**config.mk**
```make
export PLATFORM = asap7
export DESIGN_NAME = alu_result_queue
export DESIGN_NICKNAME = d
export VERILOG_FILES = /design/src/rtl/alu_result_queue.sv
export SDC_FILE = /design/constraint.sdc
export NUM_CORES = 1
export LEC_CHECK = 0
export BUFFER_PORTS_ARGS = -buffer_cell BUFx2_ASAP7_75t_R
export CORE_MARGIN = 2.5
export CORE_UTILIZATION = 60
export CORNER = TC
export CTS_BUF_LIST = BUFx16f_ASAP7_75t_R
export CTS_CLUSTER_DIAMETER = 25
export DETAILED_ROUTE_END_ITERATION = 7
export GPL_TIMING_DRIVEN = 1
export PLACE_DENSITY_LB_ADDON = 0.12
export SLEW_MARGIN = 20
export SYNTH_ARGS = -nofsm -noshare
export SYNTH_HDL_FRONTEND = slang
export SYNTH_SLANG_ARGS = --single-unit
```
**constraint.sdc**
```tcl
# times in ps, capacitances in fF
create_clock -name clk -period 644 [get_ports clk]
set_clock_uncertainty 5 [all_clocks]
set_input_delay 64.4 -clock clk [delete_from_list [all_inputs] [get_ports clk]]
set_output_delay 64.4 -clock clk [all_outputs]
set_load 1 [all_outputs]
```
**src/rtl/alu_result_queue.sv**
```systemverilog
// alu_result_queue
//   Small FIFO that buffers ALU results (result, opcode, {N,Z,V} flags)
//   behind a valid/ready handshake, plus sticky status flags for the
//   issuing controller.
//
//   Optional feature: define ALU_RESULT_OVF_COUNT_EN to add the ovf_count
//   output, a saturating 16-bit count of pushes carrying in_overflow = 1.
//
// Ports
//   clk, rst          clock (rising edge), asynchronous active-high reset
//   in_valid/ready    upstream handshake; in_ready = (level != DEPTH)
//   in_result/opcode  ALU result and the opcode that produced it
//   in_negative/zero/overflow  ALU flags captured with the entry
//   out_valid/ready   downstream handshake; out_valid = (level != 0)
//   out_result/opcode/flags    combinational read of the head entry
//   level             current occupancy
//   clear_sticky      synchronous clear of sticky state (a push wins)
//   sticky_flags      OR of flags of all entries accepted since clear/reset
//   ovf_count         (ALU_RESULT_OVF_COUNT_EN only) overflow push counter

module alu_result_queue #(
    parameter int DATA_W = 32,
    parameter int DEPTH  = 4,
    parameter int OP_W   = 4
) (
    input  logic                     clk,
    input  logic                     rst,
    input  logic                     in_valid,
    output logic                     in_ready,
    input  logic [DATA_W-1:0]        in_result,
    input  logic [OP_W-1:0]          in_opcode,
    input  logic                     in_negative,
    input  logic                     in_zero,
    input  logic                     in_overflow,
    output logic                     out_valid,
    input  logic                     out_ready,
    output logic [DATA_W-1:0]        out_result,
    output logic [OP_W-1:0]          out_opcode,
    output logic [2:0]               out_flags,
    output logic [$clog2(DEPTH):0]   level,
    input  logic                     clear_sticky,
    output logic [2:0]               sticky_flags
`ifdef ALU_RESULT_OVF_COUNT_EN
    ,
    output logic [15:0]              ovf_count
`endif
);

    localparam int PTR_W = $clog2(DEPTH);
    localparam int LVL_W = PTR_W + 1;

    logic [DATA_W-1:0] mem_result [DEPTH];
    logic [OP_W-1:0]   mem_opcode [DEPTH];
    logic [2:0]        mem_flags  [DEPTH];

    logic [PTR_W-1:0]  wr_ptr;
    logic [PTR_W-1:0]  rd_ptr;
    logic [2:0]        in_flags;
    logic              push;
    logic              pop;

    // Handshake status depends only on the registered occupancy.
    always_comb begin
        in_ready  = (level != LVL_W'(DEPTH));
        out_valid = (level != '0);
        push      = in_valid && in_ready;
        pop       = out_valid && out_ready;
        in_flags  = {in_negative, in_zero, in_overflow};
    end

    // Head entry is presented combinationally; no bypass from the input.
    always_comb begin
        out_result = mem_result[rd_ptr];
        out_opcode = mem_opcode[rd_ptr];
        out_flags  = mem_flags[rd_ptr];
    end

    // Storage, pointers and occupancy. Pointers wrap naturally because
    // DEPTH is a power of two; level disambiguates full from empty.
    always_ff @(posedge clk or posedge rst) begin
        if (rst) begin
            wr_ptr <= '0;
            rd_ptr <= '0;
            level  <= '0;
            for (int unsigned i = 0; i < DEPTH; i++) begin
                mem_result[i] <= '0;
                mem_opcode[i] <= '0;
                mem_flags[i]  <= '0;
            end
        end else begin
            if (push) begin
                mem_result[wr_ptr] <= in_result;
                mem_opcode[wr_ptr] <= in_opcode;
                mem_flags[wr_ptr]  <= in_flags;
                wr_ptr             <= wr_ptr + PTR_W'(1);
            end
            if (pop) begin
                rd_ptr <= rd_ptr + PTR_W'(1);
            end
            if (push && !pop) begin
                level <= level + LVL_W'(1);
            end else if (pop && !push) begin
                level <= level - LVL_W'(1);
            end
        end
    end

    // Sticky flags: a push in the same cycle as a clear leaves exactly the
    // pushed flags.
    always_ff @(posedge clk or posedge rst) begin
        if (rst) begin
            sticky_flags <= '0;
        end else if (push) begin
            sticky_flags <= clear_sticky ? in_flags : (sticky_flags | in_flags);
        end else if (clear_sticky) begin
            sticky_flags <= '0;
        end
    end

`ifdef ALU_RESULT_OVF_COUNT_EN
    // Saturating overflow counter; an overflowing push during a clear
    // restarts the count at 1.
    always_ff @(posedge clk or posedge rst) begin
        if (rst) begin
            ovf_count <= '0;
        end else if (clear_sticky) begin
            ovf_count <= (push && in_overflow) ? 16'd1 : 16'd0;
        end else if (push && in_overflow && (ovf_count != '1)) begin
            ovf_count <= ovf_count + 16'd1;
        end
    end
`endif

endmodule

```
## Yosys cells after proc, flatten, opt, wreduce, memory -nomap -nowiden

Index checks and enable logic that the tools add are counted.

- Register bits: 166
- Bits in latches: 0
- RAM bits: 0
- Bits in read-only memories: 0
- Output and inout bits: 47
- Logic and storage cells: 60
- Memories kept: 0

- $add $sub $neg: 4
- $mul: 0
- Divide/modulo/power cells: 0
- $lt $le $gt $ge: 3
- Equality and inequality tests: 1
- Shifts and indexed selects: 0
- Mux-type cells: 23
- Bitwise gates (word level): 3
- Reduce and logical (&&, ||, !) cells: 10

Operator list:

| operator | number |
|---|---|
| bitwise mux 128 bit | 1 |
| 2-to-1 mux 32 bit | 3 |
| binary-select mux 32 bit (select 2 bit) | 1 |
| demux 32 bit (select 2 bit) | 1 |
| 2-to-1 mux 3 bit | 8 |
| bitwise mux 16 bit | 1 |
| bitwise mux 12 bit | 1 |
| 2-to-1 mux 4 bit | 3 |
| binary-select mux 4 bit (select 2 bit) | 1 |
| demux 4 bit (select 2 bit) | 1 |
| binary-select mux 3 bit (select 2 bit) | 1 |
| demux 3 bit (select 2 bit) | 1 |
| greater-or-equal comparator 3 bit, second input constant | 2 |
| NOT 2 -> 3 bit | 2 |
| logical AND 1 bit | 5 |
| adder 2 x 1 -> 2 bit, second input constant | 2 |
| nonzero test 2 bit | 2 |
| adder 3 x 1 -> 3 bit, second input constant | 1 |
| < comparator 3 x 1 -> 1 bit, second input constant | 1 |
| inequality test 3 bit, second input constant | 1 |
| bitwise OR 3 bit | 1 |
| nonzero test 3 bit | 1 |
| subtractor 3 x 1 -> 3 bit, second input constant | 1 |
| zero test 1 bit | 2 |

## Logic depth before layout (Yosys ltp)

Gate-level depths: netlist of the first run.

- Depth after elaboration: 6
- Mapped depth: 7
- Depth with buffers taken out: 4

## Worst setup path after synthesis of the first run

No wires, ideal clock.

- Path kind: register to output
- Start: register rd_ptr[0]
- End: output port out_opcode[0]
- Arrival: 200.9 ps
- Required time: 574.6 ps
- Setup slack: 373.7 ps
- Cell stages (with the launch flop): 6
- Path buffers: 3
- Cell sequence: DFFASRHQNx1 BUFx2 BUFx3 BUFx2 OA211x2 AO21x1

- Longest elaborated chain between the ends: 4

RTL lines:

| element | line | RTL |
|---|---|---|
| from (decl) | 57 | `logic [PTR_W-1:0] rd_ptr;` |
| from (signal assigned) | 98 | `rd_ptr <= rd_ptr + PTR_W'(1);` |
| NOT 2 -> 3 bit (implied by the code) | 74 | `out_opcode = mem_opcode[rd_ptr];` |
| binary-select mux 4 bit (select 2 bit) | 74 |  |
| 2-to-1 mux 4 bit (implied by the code) (2 in a row) | 74 |  |
| to (decl) | 38 | `output logic [OP_W-1:0] out_opcode,` |

No other way between the ends. The select of a mux whose other input is x is not followed.

## Final worst setup path of the first run

- Start: register rd_ptr[0]
- End: output port out_opcode[1]

Same word-level chain as after synthesis.

==> summary.md, run 1 <==
| Metric | Value |
|---|---|
| Setup ws final | 218 ps |
| GP Congestion | 0.539 |
| Drt pass-1 iters | 4 |
| WL M3 | 1110 µm |
| WP data required | 575 ps |
| Clock H-tree levels | 4 |
| Final core utilization | 0.714 |
| Starting Density | 0.617 |
| Critical Path Start | rd_ptr[0]$_DFFE_PP0P_ |
| Clk pin slew, worst setup/hold paths | 13 ps |
| Critical R2R Launch | level[2]$_DFFE_PP0P_ |
| CTS buffer count | 17 |
| Largest net degree at the start of global routing | 118 |
| Die span in x | 19.4 µm |
| Setup crit end kind | primary output |
| Nets | 1090 |
| ANT cells | 0 |
| Highest Clock Rate | 2350 MHz |
| # Post-CTS Setup Buffers | 0 |
| Worst-Margin Slew | 198 ps |
| CTS max path bufs | 2 |
| Maximum fanout along the worst path | 26 |
| Pwr/cell area | 12500 mW/mm² |
| Crit path depth | 5 |
| Hold/Removal Path Class | in -> async |
| PortBufs | 90 |
| Ys Warns | 1 |
| Die footprint | 375 µm² |
| Pwr Total | 1.80 mW |
| RSZ-0062 raised after global routing | no |
| Synth Cell Area | 124 µm² |
| Setup TNS | 0 ps |
| Post-Syn Instances | 826 |
| FF-to-FF path depth | 3 |
| Setup-failing EPs final | 0 |
| Die Ht | 19.4 µm |
| CTS tree | done |
| Period utilization | 0.662 |
| Worst EP arrival | 357 ps |
| Via count | 8213 |
| Avg WL per Cell | 2.06 µm |
| Clock Latency Late Sink | 61 ps |
| Post-CTS sizing | 0 |
| Crit-path max cell delay | 83 ps |
| Post-Syn Area per Cell | 0.150 µm² |
| Startpoint Class | flip-flop |
| Drt initial violations | 204 |
| CTS Sinks | 166 |
| Min Tclk post-route | 426 ps |
| Routed vias/inst | 7.07 |
| Delay-heaviest family, CP | buffers and inverters |
| Post-synthesis sequential area ratio | 0.507 |
| Pre-CTS setup slack | 260 ps |
| DP Wirelength | 1490 µm |
| Tot GR Track Use | 0.0776 |
| Area grow syn2layout | 15.6% |
| Max-cap violation count | 0 |
| Slew HR | 0.382 |
| Fraction of layout cells with a size suffix above 1 | 0.360 |
| Worst path bufs/invs | 3 |
| Vias in the first global route | 7197 |
| Post-route ant nets | 0 |
| Core area | 201 µm² |
| Final Hold Fails | 0 |
| CP Class | reg -> out |
| Slowest CP cell | INVx2 |
| Root buffer cell | BUFx16f |
| Drt total wl | 2390 µm |
| VDD IR max | 4.73 mV |
| M4 routed WL | 299 µm |
| Post-CTS Hold Buffers | 0 |
| Total gr overflow | 0 |
| DRC viols | 0 |
| Post-synthesis register bit count | 166 |
| Row Count | 52 |
| Max-slew violations | 0 |
| Most frequent cells in the layout | DFFASRHQNx1, TIEHIx1, NAND2x1, OA21x2, BUFx2 |
| Status | finished clean |
| Netlist cell types | 25 |
| CP Cell Sequence | INVx2, BUFx3, AOI21x1, AO21x1, BUFx2 |
| First-pass GRT wire length | 3810 µm |
| Wl on M2 | 903 µm |
| Leak | 96.7 nW |
| Total I/O pin count | 91 |
## area by class of cell
type,instances,area [µm²]
Clock buffer,17,5.45
Clock inverter,13,0.875
Fill cell,1054,57.5
Inverter,52,2.36
Multi-Input combinational cell,542,53.0
Sequential cell,166,62.9
Tap cell,104,3.03
Tie cell,166,7.26
Timing Repair Buffer,101,8.51
## registers in the layout (all words and copies together) (netlist names)
signal / count
mem_result: 128
wr_ptr: 2
mem_opcode: 16
mem_flags: 12
rd_ptr: 2
sticky_flags: 3
level: 3
## metal layers
metal	vias to the layer above	global-route usage
M7	-	0
M6	0	0
M5	2	0.0206
M4	55	0.0291
M3	549	0.144
M2	4582	0.189
M1	3025	-
## logic make-up (layout without fill, tap and decap cells)
| logic type | after synthesis | after routing | synth area share |
|---|---|---|---|
| DFF | 166 | 166 | 0.507 |
| AOI/OAI and AO/OA | 324 | 324 | 0.270 |
| other | 1 | 166 | 0.000353 |
| xor gates and xnor gates | 5 | 5 | 0.00647 |
| buffers and inverters | 117 | 183 | 0.0654 |
| and+or+nand+nor | 213 | 213 | 0.151 |
## worst register-to-register path: cells and delay by family, from the launching register on
| kind | cells | stage delay, ps |
|---|---|---|
| simple gates | 1 | 118 |
| compound gates | 2 | 149 |
| flops | 1 | 86 |
## synthesized netlist by cell type
| library cell | count | area share |
|---|---|---|
| DFFASRHQNx1 | 166 | 0.51 |
| NAND2x1 | 161 | 0.11 |
| OA21x2 | 157 | 0.13 |
| AO21x1 | 80 | 0.056 |
| INVx1 | 51 | 0.018 |
| BUFx2 | 42 | 0.025 |
| AND2x2 | 41 | 0.029 |
| AOI21x1 | 40 | 0.038 |
| OA211x2 | 40 | 0.038 |
| BUFx6f | 11 | 0.013 |
| BUFx3 | 9 | 0.0063 |
| AND3x1 | 4 | 0.0028 |
| XNOR2x2 | 4 | 0.0052 |
| AO32x1 | 3 | 0.0028 |
| BUFx4f | 3 | 0.0028 |
| OR3x1 | 3 | 0.0021 |
| AO211x2 | 2 | 0.0038 |
| OR2x2 | 2 | 0.0014 |
| INVx3 | 1 | 0.00059 |
| NAND2x2 | 1 | 0.0012 |
| NOR2x1 | 1 | 0.00071 |
| OA222x2 | 1 | 0.0014 |
| OAI21x1 | 1 | 0.00094 |
| TIEHIx1 | 1 | 0.00035 |
| XOR2x2 | 1 | 0.0013 |
## per-stage QoR
stage	hold WS [ps]	std cells	area (µm²)
after floorplan	62.5	991	131
after detailed placement	63.4	1129	136
after CTS	23.9	1159	143
final	13.4	1161	143
after global placement	63.5	1129	136
after global routing	13.5	1161	143
## final timing paths
check	end	slack [ps]
min reg2reg	sticky_flags[2]$_DFFE_PP0P_	64
max reg2reg	mem_result[79]$_DFFE_PP0P_	262
max in group asynchronous	mem_result[6]$_DFFE_PP0P_	483
min	mem_result[57]$_DFFE_PP0P_	13
max	out_opcode[1]	218
min in group clk	sticky_flags[1]$_DFFE_PP0P_	26
## where the power goes
| group | internal, mW | switching (mW) |
|---|---|---|
| Clock | 0.186 | 0.128 |
| Sequential | 0.532 | 0.0993 |
| Combinational | 0.459 | 0.393 |
No activity file was read; power rests on OpenSTA's default activity.
==> inputs of run 2 (changes only) <==
Settings changed: ABC_AREA set to 1, CORE_UTILIZATION 60 to 54.
Clock period 644 ps to 355 ps, I/O delays scaled along.
==> summary.md, run 2 <==
| Metric | Value |
|---|---|
| Worst path bufs/invs | 1 |
| Area grow syn2layout | 14.4% |
| Routed vias/inst | 6.33 |
| Async set-reset flop share out of synthesis | 1.00 |
| Clock network power share | 0.182 |
| Count leader, synth | INVx1 |
| Row Count | 57 |
| Max FFs per register | 128 |
| Setup-failing EPs final | 0 |
| RSZ-0062 raised after global routing | no |
| Clk pin slew, worst setup/hold paths | 13 ps |
| Power Internal | 1.93 mW |
| Most frequent cells in the layout | INVx1, NAND2x1, DFFASRHQNx1, TIEHIx1, OAI21x1 |
| Setup TNS | 0 ps |
| Die span in x | 20.7 µm |
| CTS Sinks | 166 |
| Starting Density | 0.552 |
| Max-slew violations | 0 |
| DRC viols | 0 |
| Die footprint | 427 µm² |
| CTS max path bufs | 2 |
| Min Tclk post-route | 345 ps |
| Period utilization | 0.973 |
| Worst EP arrival | 389 ps |
| Netlist cell types | 23 |
| Post-synthesis register bit count | 166 |
| ANT cells | 0 |
| Fraction of layout cells with a size suffix above 1 | 0.131 |
| PortBufs | 90 |
| Total gr overflow | 0 |
| Synth cell count leaders | INVx1, NAND2x1, DFFASRHQNx1, OAI21x1, AO21x1 |
| Largest Register | mem_result |
| Drt pass-1 iters | 4 |
| Setup crit end kind | flip-flop |
| Maximum fanout along the worst path | 56 |
| Sw power | 1.27 mW |
| Startpoint Class | flip-flop |
| Vias in the first global route | 7925 |
| Post-Syn Instances | 976 |
| Nets | 1261 |
| DP Wirelength | 1550 µm |
| Most common cell after layout, fill and taps aside | INVx1 |
| Die Ht | 20.7 µm |
| GP Congestion | 0.532 |
| Synth Cell Area | 133 µm² |
| Largest area contributor in the netlist | DFFASRHQNx1 |
| Avg WL per Cell | 1.78 µm |
| VDD IR max | 8.40 mV |
| Failing checks | hold timing |
| CTS tree | done |
| Slowest CP cell | DFFASRHQNx1 |
| Most used cell, CP | OAI21x1 |
| Sequential Power Share | 0.326 |
| Slew HR | 0.364 |
| Post-Syn Area per Cell | 0.136 µm² |
| Max-cap violation count | 0 |
| Pwr/cell area | 21100 mW/mm² |
| WL M3 | 1120 µm |
| Switching fraction of total power | 0.398 |
| Clock Latency Late Sink | 60 ps |
| Setup ws final | 9.72 ps |
| Clock H-tree levels | 4 |
| Total I/O pin count | 91 |
| Final Hold Fails | 2 |
| Synth top area share | 0.474 |
| Drt initial violations | 204 |
| Hold_ws | -0.689 ps |
| Top post-synthesis cells by area | DFFASRHQNx1, OAI21x1, NAND2x1, AO21x1, INVx1 |
| Leak | 93.0 nW |
| WP data required | 399 ps |
| Worst-Margin Slew | 204 ps |
| Status | finished, violations left |
| Post-synthesis sequential area ratio | 0.474 |
| Pre-CTS setup slack | 57.0 ps |
| Combinational share of power | 0.493 |
| Ys Warns | 1 |
| Largest registers | mem_result (128), mem_opcode (16), mem_flags (12) |
| Post-route ant nets | 0 |
| Delay-heaviest family, CP | simple AND/OR/NAND/NOR gates |
| CP Class | reg -> reg |
| Hold/Removal Path Class | in -> async |
| Highest Clock Rate | 2900 MHz |
| First-pass GRT wire length | 3930 µm |
| Crit-path max cell delay | 83 ps |
| Wl on M2 | 917 µm |
| Largest net degree at the start of global routing | 63 |
| Drt total wl | 2390 µm |
| Prevailing post-synth register cell | DFFASRHQNx1 |
| CP Cell Sequence | NAND2x2, OAI21x1, OR3x1, BUFx6f, NAND2x1, OAI21x1 |
| Tot GR Track Use | 0.0687 |
| M4 routed WL | 271 µm |
| Core area | 240 µm² |
| Filler Cell Count | 1358 |
| Via count | 8502 |
| CTS buffer count | 17 |
| Root buffer cell | BUFx16f |
[run 2: routing by layer]
| metal | vias to the layer above | track usage | part of all wire |
|---|---|---|---|
| M2 | 4647 | 0.162 | 0.38 |
| M5 | 0 | 0.0208 | 0.034 |
| M3 | 468 | 0.130 | 0.47 |
| M7 | - | 0 | 0 |
| M4 | 67 | 0.0241 | 0.11 |
| M1 | 3320 | - | - |
| M6 | 0 | 0 | 0 |
[run 2: cells by family after synthesis]
| logic type | synth area share |
|---|---|
| compound gates | 0.248 |
| buf+inv | 0.127 |
| simple gates | 0.143 |
| flops | 0.474 |
| xor+xnor | 0.00725 |
| other cells | 0.000330 |
[run 2: power groups by stage]
stage | registers [mW] | clock network (mW) | logic, mW
floorplan | 1.03 | 0 | 1.40
global placement | 1.05 | 0 | 1.58
detailed placement | 1.05 | 0 | 1.59
CTS | 1.04 | 0.588 | 1.60
global route | 1.06 | 0.604 | 1.68
finish | 1.04 | 0.582 | 1.58
[run 2: worst paths after layout]
check,start,endpoint,slack [ps],cells after the start
worst max-delay path,level[0]$_DFFE_PP0P_,mem_result[34]$_DFFE_PP0P_,10,6
worst min-delay path,rst,mem_result[77]$_DFFE_PP0P_,-0.7,2
worst max register to register,level[0]$_DFFE_PP0P_,mem_result[34]$_DFFE_PP0P_,10,6
worst min register to register,mem_result[30]$_DFFE_PP0P_,mem_result[30]$_DFFE_PP0P_,68,3
max in group asynchronous,rst,level[2]$_DFFE_PP0P_,223,3
min in group clk,in_result[29],mem_result[93]$_DFFE_PP0P_,3,3
[run 2: worst reg2reg max path, stage by stage (launching register included)]
cell and delay [ps]:
DFFASRHQNx1 83, NAND2x2 27, OAI21x1 25, OR3x1 41, BUFx6f 33, NAND2x1 103, OAI21x1 17
[run 2: what timing repair did]
action / 4_1_cts / 5_1_grt
endpoints found under the hold margin: 8 / 1
hold buffers: 8 / 1
setup buffers: 0 / 0
resized for setup: 0 / 1
endpoints found under the setup margin: 0 / 2
[run 2: metrics by stage]
step	instance area (µm²)	cells	utilization	power, mW
final	152	1343	0.632	3.20
after global routing	152	1343	0.632	3.35
after CTS	152	1342	0.631	3.23
after detailed placement	145	1303	0.602	2.64
after global placement	145	1303	0.602	2.63
after floorplan	140	1141	-	2.43
[run 2: layout make-up]
class | count | area (µm²) | area share
repair buffers | 118 | 9.64 | 0.0635
clock inverters | 14 | 1.09 | 0.00721
multi-input cells | 539 | 52.8 | 0.348
well taps | 114 | 3.32 | 0.0219
inverters | 209 | 9.21 | 0.0607
tie cells | 166 | 7.26 | 0.0479
clock buffers | 17 | 5.45 | 0.0359
flip-flops and latches | 166 | 62.9 | 0.415
